===== config.mk =====
export PLATFORM = ihp-sg13g2
export DESIGN_NAME = aes_in_ctrl_flat
export DESIGN_NICKNAME = d
export VERILOG_FILES = /design/src/rtl/aes_in_ctrl_pkg.sv /design/src/rtl/aes_in_ctrl_if.sv /design/src/rtl/aes_in_ctrl_fifo.sv /design/src/rtl/aes_in_ctrl.sv /design/src/flat_wrapper.sv
export SDC_FILE = /design/constraint.sdc
export NUM_CORES = 2
export LEC_CHECK = 0
export ABC_CLOCK_PERIOD_IN_PS = 1600
export BUFFER_PORTS_ARGS = -buffer_cell sg13g2_buf_2
export CORE_ASPECT_RATIO = 0.6
export CORE_MARGIN = 22
export CORE_UTILIZATION = 50
export DETAILED_ROUTE_END_ITERATION = 7
export GPL_ROUTABILITY_DRIVEN = 0
export PLACE_DENSITY = 0.71
export SLEW_MARGIN = 20
export SYNTH_ARGS = -nofsm -noshare
export SYNTH_HDL_FRONTEND = slang
export SYNTH_SLANG_ARGS = --single-unit

===== constraint.sdc =====
create_clock -name clk -period 1.6 [get_ports clk]
set_input_delay 0.24 -clock clk [delete_from_list [all_inputs] [get_ports clk]]
set_output_delay 0.24 -clock clk [all_outputs]
set_load 0.005 [all_outputs]

===== src/rtl/aes_in_ctrl_pkg.sv =====
// Shared constants and state encoding for the AES input controller.
package aes_pkg;
  localparam int BLOCK_W          = 128;
  localparam int KEY_W            = 256;
  localparam int KEY_BLANK_CYCLES = 2;

  localparam logic [1:0] KEY_128 = 2'd0;
  localparam logic [1:0] KEY_192 = 2'd1;
  localparam logic [1:0] KEY_256 = 2'd2;

  typedef enum logic [2:0] {
    IDLE,
    KEY_START,
    KEY_WAIT,
    RUN,
    DRAIN
  } state_t;
endpackage


===== src/rtl/aes_in_ctrl_if.sv =====
// Valid/ready block stream feeding the AES input controller.
interface aes_in_ctrl_if;
  import aes_pkg::*;

  logic [BLOCK_W-1:0] s_data;
  logic               s_valid;
  logic               s_ready;

  modport master (output s_data, output s_valid, input s_ready);
  modport slave  (input s_data, input s_valid, output s_ready);
endinterface


===== src/rtl/aes_in_ctrl_fifo.sv =====
// DEPTH x 128-bit synchronous FIFO; head is valid whenever empty is low.
module aes_in_fifo
  import aes_pkg::*;
#(
  parameter int DEPTH = 4
) (
  input  logic               clk,
  input  logic               reset_n,
  input  logic               push,
  input  logic [BLOCK_W-1:0] push_data,
  input  logic               pop,
  output logic [BLOCK_W-1:0] head,
  output logic               full,
  output logic               empty
);
  localparam int AW = $clog2(DEPTH);

  logic [BLOCK_W-1:0] mem [DEPTH];
  logic [AW-1:0]      wr_ptr;
  logic [AW-1:0]      rd_ptr;
  logic [AW:0]        count;
  logic               push_ok;
  logic               pop_ok;

  assign push_ok = push && !full;
  assign pop_ok  = pop && !empty;
  assign full    = (count == (AW+1)'(DEPTH));
  assign empty   = (count == '0);
  assign head    = mem[rd_ptr];

  always_ff @(posedge clk) begin
    if (!reset_n) begin
      wr_ptr <= '0;
      rd_ptr <= '0;
      count  <= '0;
    end else begin
      if (push_ok) wr_ptr <= wr_ptr + 1'b1;
      if (pop_ok)  rd_ptr <= rd_ptr + 1'b1;
      case ({push_ok, pop_ok})
        2'b10:   count <= count + 1'b1;
        2'b01:   count <= count - 1'b1;
        default: count <= count;
      endcase
    end
  end

  // Storage carries no reset; only the pointers define what is valid.
  always_ff @(posedge clk) begin
    if (push_ok) mem[wr_ptr] <= push_data;
  end
endmodule


===== src/rtl/aes_in_ctrl.sv =====
// AES core input controller: block FIFO, key-load sequencing, rate/in-flight limited issue.
// Optional CBC encrypt chaining is compiled in with AES_IN_CTRL_CBC_EN.
module aes_in_ctrl
  import aes_pkg::*;
#(
  parameter int DEPTH        = 4,
  parameter int MAX_INFLIGHT = 4
) (
  input  logic               clk,
  input  logic               reset_n,
  input  logic               cfg_load,
  input  logic [KEY_W-1:0]   cfg_key,
  input  logic [1:0]         cfg_key_mode,
  input  logic               cfg_ende,
  input  logic [BLOCK_W-1:0] cfg_iv,
  output logic               cfg_busy,
  aes_in_ctrl_if.slave       src,
  output logic               aes_start,
  output logic [KEY_W-1:0]   aes_key,
  output logic [1:0]         aes_key_mode,
  output logic               aes_ende,
  output logic [BLOCK_W-1:0] aes_data,
  output logic               aes_data_valid,
  input  logic               aes_ready,
  input  logic               aes_key_ready,
  input  logic [BLOCK_W-1:0] aes_o_data,
  input  logic               aes_o_data_valid,
  output logic [3:0]         inflight
);
  localparam logic [1:0] BLANK  = 2'(KEY_BLANK_CYCLES);
  localparam logic [3:0] MAX_IF = 4'(MAX_INFLIGHT);

  state_t             state;
  logic [1:0]         blank_cnt;
  logic [KEY_W-1:0]   sh_key;
  logic [1:0]         sh_key_mode;
  logic               sh_ende;
  logic               fifo_full;
  logic               fifo_empty;
  logic [BLOCK_W-1:0] fifo_head;
  logic               push;
  logic               issue_p0;
  logic [BLOCK_W-1:0] issue_data_p0;
  logic [3:0]         max_eff;

  // Return on an empty count is dropped rather than wrapping.
  function automatic logic [3:0] inflight_next(input logic [3:0] cur, input logic inc,
                                               input logic dec);
    if (inc && !dec) return cur + 4'd1;
    if (dec && !inc && cur != 4'd0) return cur - 4'd1;
    return cur;
  endfunction

  assign src.s_ready = reset_n && !fifo_full && (state != DRAIN);
  assign push        = src.s_valid && src.s_ready;

`ifdef AES_IN_CTRL_CBC_EN
  logic [BLOCK_W-1:0] chain;
  logic [BLOCK_W-1:0] sh_iv;
  // Encrypt chaining needs each ciphertext back before the next block can be formed.
  assign max_eff       = aes_ende ? MAX_IF : 4'd1;
  assign issue_data_p0 = aes_ende ? fifo_head : (fifo_head ^ chain);
`else
  logic unused_cbc;
  assign unused_cbc    = ^{cfg_iv, aes_o_data};
  assign max_eff       = MAX_IF;
  assign issue_data_p0 = fifo_head;
`endif

  assign issue_p0 = ((state == RUN) || (state == DRAIN)) && !fifo_empty && aes_ready &&
                    (inflight < max_eff) && !aes_data_valid;

  aes_in_fifo #(.DEPTH(DEPTH)) u_fifo (
    .clk       (clk),
    .reset_n   (reset_n),
    .push      (push),
    .push_data (src.s_data),
    .pop       (issue_p0),
    .head      (fifo_head),
    .full      (fifo_full),
    .empty     (fifo_empty)
  );

  // p0 -> p1: issue decision registered onto aes_data/aes_data_valid
  always_ff @(posedge clk) begin
    if (!reset_n) begin
      state          <= IDLE;
      blank_cnt      <= '0;
      cfg_busy       <= 1'b0;
      aes_start      <= 1'b0;
      aes_key        <= '0;
      aes_key_mode   <= '0;
      aes_ende       <= 1'b0;
      aes_data       <= '0;
      aes_data_valid <= 1'b0;
      inflight       <= '0;
      sh_key         <= '0;
      sh_key_mode    <= '0;
      sh_ende        <= 1'b0;
`ifdef AES_IN_CTRL_CBC_EN
      chain          <= '0;
      sh_iv          <= '0;
`endif
    end else begin
      aes_start      <= 1'b0;
      aes_data_valid <= issue_p0;
      if (issue_p0) aes_data <= issue_data_p0;
      inflight <= inflight_next(inflight, aes_data_valid, aes_o_data_valid);
`ifdef AES_IN_CTRL_CBC_EN
      if (aes_o_data_valid && !aes_ende) chain <= aes_o_data;
`endif
      case (state)
        IDLE: begin
          if (cfg_load) begin
            aes_key      <= cfg_key;
            aes_key_mode <= cfg_key_mode;
            aes_ende     <= cfg_ende;
`ifdef AES_IN_CTRL_CBC_EN
            chain        <= cfg_iv;
`endif
            aes_start    <= 1'b1;
            cfg_busy     <= 1'b1;
            state        <= KEY_START;
          end
        end
        KEY_START: begin
          blank_cnt <= '0;
          state     <= KEY_WAIT;
        end
        KEY_WAIT: begin
          // Key-ready from the previous key may still be high right after start.
          if (blank_cnt < BLANK) begin
            blank_cnt <= blank_cnt + 2'd1;
          end else if (aes_key_ready) begin
            cfg_busy <= 1'b0;
            state    <= RUN;
          end
        end
        RUN: begin
          if (cfg_load) begin
            sh_key      <= cfg_key;
            sh_key_mode <= cfg_key_mode;
            sh_ende     <= cfg_ende;
`ifdef AES_IN_CTRL_CBC_EN
            sh_iv       <= cfg_iv;
`endif
            cfg_busy    <= 1'b1;
            state       <= DRAIN;
          end
        end
        DRAIN: begin
          if (fifo_empty && (inflight == 4'd0) && !aes_data_valid) begin
            aes_key      <= sh_key;
            aes_key_mode <= sh_key_mode;
            aes_ende     <= sh_ende;
`ifdef AES_IN_CTRL_CBC_EN
            chain        <= sh_iv;
`endif
            aes_start    <= 1'b1;
            state        <= KEY_START;
          end
        end
        default: state <= IDLE;
      endcase
    end
  end
endmodule

===== src/flat_wrapper.sv =====
// flat-port wrapper written by rule: the top's interface ports become plain ports
module aes_in_ctrl_flat import aes_pkg::*;
#(
  parameter int DEPTH        = 4,
  parameter int MAX_INFLIGHT = 4
)
  (clk, reset_n, cfg_load, cfg_key, cfg_key_mode, cfg_ende, cfg_iv, cfg_busy, aes_start, aes_key, aes_key_mode, aes_ende, aes_data, aes_data_valid, aes_ready, aes_key_ready, aes_o_data, aes_o_data_valid, inflight, src_s_data, src_s_valid, src_s_ready);
  aes_in_ctrl_if src_i ();
  input  logic clk;
  input  logic reset_n;
  input  logic cfg_load;
  input  logic [KEY_W-1:0] cfg_key;
  input  logic [1:0] cfg_key_mode;
  input  logic cfg_ende;
  input  logic [BLOCK_W-1:0] cfg_iv;
  output logic cfg_busy;
  output logic aes_start;
  output logic [KEY_W-1:0] aes_key;
  output logic [1:0] aes_key_mode;
  output logic aes_ende;
  output logic [BLOCK_W-1:0] aes_data;
  output logic aes_data_valid;
  input  logic aes_ready;
  input  logic aes_key_ready;
  input  logic [BLOCK_W-1:0] aes_o_data;
  input  logic aes_o_data_valid;
  output logic [3:0] inflight;
  input wire logic [$bits(src_i.s_data)-1:0] src_s_data;
  input wire logic [$bits(src_i.s_valid)-1:0] src_s_valid;
  output wire logic [$bits(src_i.s_ready)-1:0] src_s_ready;
  assign src_i.s_data = src_s_data;
  assign src_i.s_valid = src_s_valid;
  assign src_s_ready = src_i.s_ready;
  aes_in_ctrl #(.DEPTH(DEPTH), .MAX_INFLIGHT(MAX_INFLIGHT)) u_core (.clk(clk), .reset_n(reset_n), .cfg_load(cfg_load), .cfg_key(cfg_key), .cfg_key_mode(cfg_key_mode), .cfg_ende(cfg_ende), .cfg_iv(cfg_iv), .cfg_busy(cfg_busy), .src(src_i), .aes_start(aes_start), .aes_key(aes_key), .aes_key_mode(aes_key_mode), .aes_ende(aes_ende), .aes_data(aes_data), .aes_data_valid(aes_data_valid), .aes_ready(aes_ready), .aes_key_ready(aes_key_ready), .aes_o_data(aes_o_data), .aes_o_data_valid(aes_o_data_valid), .inflight(inflight));
endmodule

-- Yosys cells after proc, flatten, opt, wreduce, memory -nomap -nowiden
Memory sizes are Yosys's and may differ from the RTL's. A register that Yosys moved wholly into a read port is not among the register bits.
Cells that the tools add are included.
- word-level logic and storage cells: 111
- bits in registers: 537
- RAM bits: 512
- input port bits: 650
- output and inout bits: 395
- memories: 1
- memory list (memory ; words ; bits a word ; rd ports ; clocked after memory_dff ; write ports ; line ; source):
    u_core.u_fifo.mem ; 4 ; 128 ; 1 ; 1 ; 1 ; aes_in_ctrl_fifo.sv:18 ; logic [BLOCK_W-1:0] mem [DEPTH];
- reductions and logical operators: 35
- mux-type cells: 36
- $lt $le $gt $ge: 2
- eq/ne operators: 15
- add/sub/neg operators: 7
- operators with widths (operator ; count):
    two-way mux 256 bit ; 2
    one-hot mux 256 bit (2 select lines) ; 1
    two-way mux 4 bit ; 4
    two-way mux 3 bit ; 5
    one-hot mux 3 bit (5 select lines) ; 1
    logical AND 1 bit ; 14
    two-way mux 1 bit ; 14
    != test 2 bit (second input constant) ; 5
    nonzero test 2 bit ; 5
    one-hot mux 2 bit (2 select lines) ; 2
    adder 2 x 1 -> 2 bit (second input constant) ; 3
    == test 3 x 2 -> 1 bit (second input constant) ; 2
    == test 3 bit (second input constant) ; 2
    zero test 3 bit ; 2
    two-way mux 2 bit ; 3
    one-hot mux 1 bit (2 select lines) ; 3
    one-hot mux 3 bit (2 select lines) ; 1
    zero test 1 bit ; 5
    AND reduction 5 bit ; 1
    adder 4 x 1 -> 4 bit (second input constant) ; 1
    zero test 4 bit ; 1
    less-than comparator 4 x 3 -> 1 bit (second input constant) ; 1
    != test 2 x 1 -> 1 bit (second input constant) ; 2
    AND reduction 2 bit ; 2
    13 further kinds ; 13

-- Logic depth before layout (Yosys ltp)
- word-level depth: 9
- mapped depth: 12
- mapped depth without buffers: 5

-- Modules after synthesis
From an unflattened synthesis, not the netlist that was laid out.
- cell total of the unflattened synthesis: 4536
- area total of the unflattened synthesis: 100886.0 µm²
- modules (own cells, without submodules) (module ; area an instance (µm²) ; instances ; sequential area each (µm²) ; cells an instance):
    aes_in_ctrl ; 58256.7 ; 1 ; 32234.6 ; 3230
    aes_in_fifo ; 42629.3 ; 1 ; 25523.2 ; 1306

-- Least setup slack after synthesis
No wires, ideal clock.
- path type: register to register
- start point: reg u_core.state[0]
- end point: mem u_core.u_fifo.mem[0][100]
- path slack: 0.196 ns
- setup time: 0.118 ns
- clock period less this slack: 1.404 ns
- required time: 1.482 ns
- data arrival time: 1.286 ns
- path buffers: 7
- stages on the path, launching flop included: 13
- path through: dfrbpq_1 buf_16 nor2_2 buf_8 a22oi_1 buf_2 and3_2 buf_8 nand3b_1 buf_4 buf_16 buf_16 mux2_1
- longest elaborated chain between the ends: 6
- RTL lines (element ; line ; source):
    from (decl) ; aes_in_ctrl.sv:33 ; state_t state;
    from (signal assigned) ; aes_in_ctrl.sv:87 ; state <= IDLE;
    from (signal assigned) ; aes_in_ctrl.sv:123 ; state <= KEY_START;
    from (signal assigned) ; aes_in_ctrl.sv:128 ; state <= KEY_WAIT;
    != test 3 bit ; aes_in_ctrl.sv:54 ; assign src.s_ready = reset_n && !fifo_full && (state != DRAIN);
    logical AND 1 bit ; aes_in_ctrl.sv:54 ;
    logical AND 1 bit ; aes_in_ctrl.sv:55 ; assign push = src.s_valid && src.s_ready;
    logical AND 1 bit ; aes_in_ctrl_fifo.sv:25 ; assign push_ok = push && !full;
    two-way mux 1 bit ; aes_in_ctrl_fifo.sv:49 ; if (push_ok) mem[wr_ptr] <= push_data;
    two-way mux 1 bit (implied by the code) ; aes_in_ctrl_fifo.sv:49 ;
    to (decl) ; aes_in_ctrl_fifo.sv:18 ;
No other way between the ends.

-- Final worst setup path
- start point: reg u_core.u_fifo.count[1]
- end point: mem u_core.u_fifo.mem[3][55]
- longest elaborated chain between the ends: 8
- RTL lines (element ; line ; source):
    from (decl) ; aes_in_ctrl_fifo.sv:21 ; logic [AW:0] count;
    from (signal assigned) ; aes_in_ctrl_fifo.sv:40 ; 2'b10: count <= count + 1'b1;
    from (signal assigned) ; aes_in_ctrl_fifo.sv:41 ; 2'b01: count <= count - 1'b1;
    from (signal assigned) ; aes_in_ctrl_fifo.sv:42 ; default: count <= count;
    == test 3 bit (*) ; aes_in_ctrl_fifo.sv:27 ; assign full = (count == (AW+1)'(DEPTH));
    zero test 1 bit (*) ; aes_in_ctrl_fifo.sv:25, aes_in_ctrl.sv:54 ;
    logical AND 1 bit (2 in series) ; aes_in_ctrl.sv:54 ;
    logical AND 1 bit ; aes_in_ctrl.sv:55 ;
    logical AND 1 bit (*) ; aes_in_ctrl_fifo.sv:25 ;
    two-way mux 1 bit (*) ; aes_in_ctrl_fifo.sv:49 ;
    two-way mux 1 bit (implied by the code) (*) ; aes_in_ctrl_fifo.sv:49 ;
Every way passes the cells marked *; elsewhere a longest branch is shown, timed or not.

==> impl_metrics.yaml <==
clock_tree:
  cts_buffers: 197
  clk_pin_slew_ps: 20
  tritoncts: "done"
  clock_sinks: 1177
  clkLatencyLatePin_ps: 430
  ctsHtreeMaxLevel: 5
  cts_max_path_buffers: 4
  cts-root-buf: "buf_16"
place:
  io_buffers: 788
  post-place-ws_ps: -19.5
  dp.cells: 6710
  dp_hpwl_um: 171000
sta:
  timing.final.ws_setup_ps: 94.5
  hold_ws_ps: 28.0
  setup_tns_ps: 0
  worst_pin_slew_ps: 312
  post-route-min-period_ps: 1510
  rsz0062_at_grt: "false"
  slew_viol_final: 0
  setup_viol: 0
  slew_headroom_pct: 87.5
  finalCritPeriodShare_pct: 94.1
  drv_fanout: 1
  final.setup_skew_ps: 16.2
  max_freq_mhz: 664
  hold_viol_final: 0
yosys:
  synth_xor_area_share_pct: 0.0599
  syn_area_um2: 96900
  synthMuxAreaShare_pct: 14.7
  synth_common_cells: "1177 x dfrbpq_1, 534 x nor2_1, 525 x nand2_1, 515 x mux2_1, 399 x a21oi_1"
  synth_warnings: 1
  synth_compound_area_share_pct: 6.40
  synth-simple-area-share_pct: 13.3
  synth_seq_cells: 1177
  synth_cell_type_count: 33
  yosys.area.top_type: "dfrbpq_1"
  yosysMostFrequentCell: "dfrbpq_1"
  syn_inst: 4504
  avgSynthCellArea_um2: 21.5
  yosys-top-cells-area: "dfrbpq_1 59%, mux2_1 9.6%, mux4_1 5.0%"
  synth_top_area_share_pct: 59.5
  yosysSeqAreaShare_pct: 59.5
  synthFlopType: "dfrbpq_1"
  synth_comb_area_leader: "multiplexers"
floorplanning:
  die_h_um: 385
  die-width_um: 612
  rows: 90
  num_io_pins: 1045
  taps: 0
  start_util_pct: 50.2
  die-area_um2: 236000
  core-area_um2: 193000
global_route:
  grt_pass1_wl_um: 332000
  grt_pass1_vias: 43600
  antenna_found_initial: 0
  grt-ovfl-total: 0
  grt_max_degree: 17
  grtUsageTotal_pct: 11.9
final_layout:
  fin_cells: 7300
  drive_gt1_share_pct: 16.8
  area_growth_pct: 32.5
  layout.nets: 7938
  nFillCells: 8543
  diodes: 0
  postLayoutCoreUtil_pct: 66.5
critical_path:
  crit_buf_inv: 3
  worstPathArrival_ps: 1800
  crit_fanout: 7
  max_stage_delay_ps: 230
  cp-start-kind: "register"
  path_cells: "nor2_1 -> a22oi_1 -> and3_2 -> nand3_1 -> buf_4 -> buf_4 -> buf_1 -> mux2_1"
  critPathLaunch: "u_core.u_fifo.count[1]"
  path_class: "reg2reg"
  worst_setup_path_end_kind: "register"
  crit_path_top_delay_cell: "dfrbpq_1"
  crit_top_cell: "buf_4"
  required_ps: 1890
  r2r_start: "u_core.u_fifo.count[1]"
  cp_top_family: "simple AND/OR/NAND/NOR gates"
route:
  ant_nets: 0
  vias: 40900
  wl_per_cell_um: 30.7
  drt_iter0_drc: 2211
  vias_per_cell: 5.61
  wl_um: 224000
  drc: 0
  dr.pass1.iters: 5
outcome:
  status: "finished, violations left"
  failed_checks: "max-fanout violations"
min_path:
  holdCritStartpoint: "cfg_key[232]"
  min_path_type: "in2reg"
run:
  drv_cap: 0
power_and_ir_drop:
  p_leak_uw: 5.09
  ir_worst_vdd_mv: 30.9
  power_density_nw_per_um2: 651
-- routing by layer --
metal	global-route usage [%]	vias up	wire length (µm)
Metal3	20.4	927	105000
Metal4	0.557	22	7220
Metal2	27.5	19000	112000
Metal1	-	20900	-
Metal5	0.0255	-	297
-- cell families (layout without fill, tap and decap cells) --
kind of cell / count (synthesis) / in the layout
multiplexers: 643 / 643
AND/OR/NAND/NOR: 1621 / 1621
other: 1 / 1177
XOR/XNOR: 4 / 4
buffers and inverters: 379 / 1999
AO/OA/AOI/OAI: 679 / 679
flip-flops: 1177 / 1177
-- power breakdown --
group | switching [µW] | internal [µW] | total, µW
registers | 1690 | 46100 | 47800
logic | 3040 | 4310 | 7350
clock network | 9320 | 19100 | 28400
-- final timing paths --
kind	to	slack (ps)	depth (start not counted)
setup reg to reg	u_core.u_fifo.mem[3][55]	90	8
setup / recovery	u_core.u_fifo.mem[3][55]	90	8
hold / removal	u_core.sh_key[232]	30	3
hold reg to reg	u_core.aes_data[49]	300	2
-- worst register-to-register path: stages, from the launching register on --
cell      delay [ps]
dfrbpq_1         230
nor2_1            80
a22oi_1          120
and3_2           210
nand3_1          150
buf_4            150
buf_4            130
buf_1            150
mux2_1           170
-- flip-flops by register name, indices dropped and copies added (netlist names) --
register               flops
u_core.u_fifo.mem        512
u_core.aes_key           256
u_core.sh_key            256
u_core.aes_data          128
u_core.inflight            4
u_core.state               3
u_core.u_fifo.count        3
u_core.aes_key_mode        2
u_core.blank_cnt           2
u_core.sh_key_mode         2
u_core.u_fifo.rd_ptr       2
u_core.u_fifo.wr_ptr       2
u_core.aes_data_valid      1
u_core.aes_ende            1
u_core.aes_start           1
u_core.cfg_busy            1
u_core.sh_ende             1
-- repair_timing --
item / CTS / global route
hold endpoints to repair: 773 / 27
setup endpoints to repair: 8 / 118
cloned: 0 / 0
setup buffers: 1 / 6
resized for setup: 0 / 14
hold buffers: 358 / 14
pin swaps: 1 / 3
-- per-stage QoR --
| step | area (µm²) | power [µW] |
|---|---|---|
| floorplan | 105000 | 52100 |
| global placement | 113000 | 54400 |
| detailed placement | 113000 | 54700 |
| CTS | 128000 | 83500 |
| global route | 128000 | 85800 |
| finish | 128000 | 83600 |
-- layout make-up --
class | count | area, µm² | area share, %
multi-input combinational | 2947 | 33300 | 26.0
clock inverter | 1 | 5.44 | 0.00424
tie | 1177 | 8540 | 6.65
inverter | 8 | 43.5 | 0.0339
timing repair buffer | 1780 | 19300 | 15.0
clock buffer | 210 | 9530 | 7.42
sequential | 1177 | 57700 | 44.9
-- cells in the final DEF (no fill, tap or decap), drive strengths merged --
| cell type | count |
|---|---|
| a221oi | 5 |
| and3 | 1 |
| or2 | 2 |
| buf | 1618 |
| nor2 | 535 |
| xor2 | 2 |
| a22oi | 2 |
| a21oi | 399 |
| nand2b | 264 |
| o21ai | 270 |
| dlygate4sd3 | 372 |
| mux2 | 515 |
| xnor2 | 2 |
| inv | 9 |
| nand4 | 2 |
| nor4 | 4 |
| nor3 | 261 |
| nor2b | 4 |
| a21o | 3 |
| mux4 | 128 |
| nand2 | 525 |
| dfrbpq | 1177 |
| nand3 | 8 |
| or4 | 2 |
| and2 | 10 |
| tiehi | 1177 |
| nand3b | 3 |
Note: power is estimated with default switching activity, not from simulation.
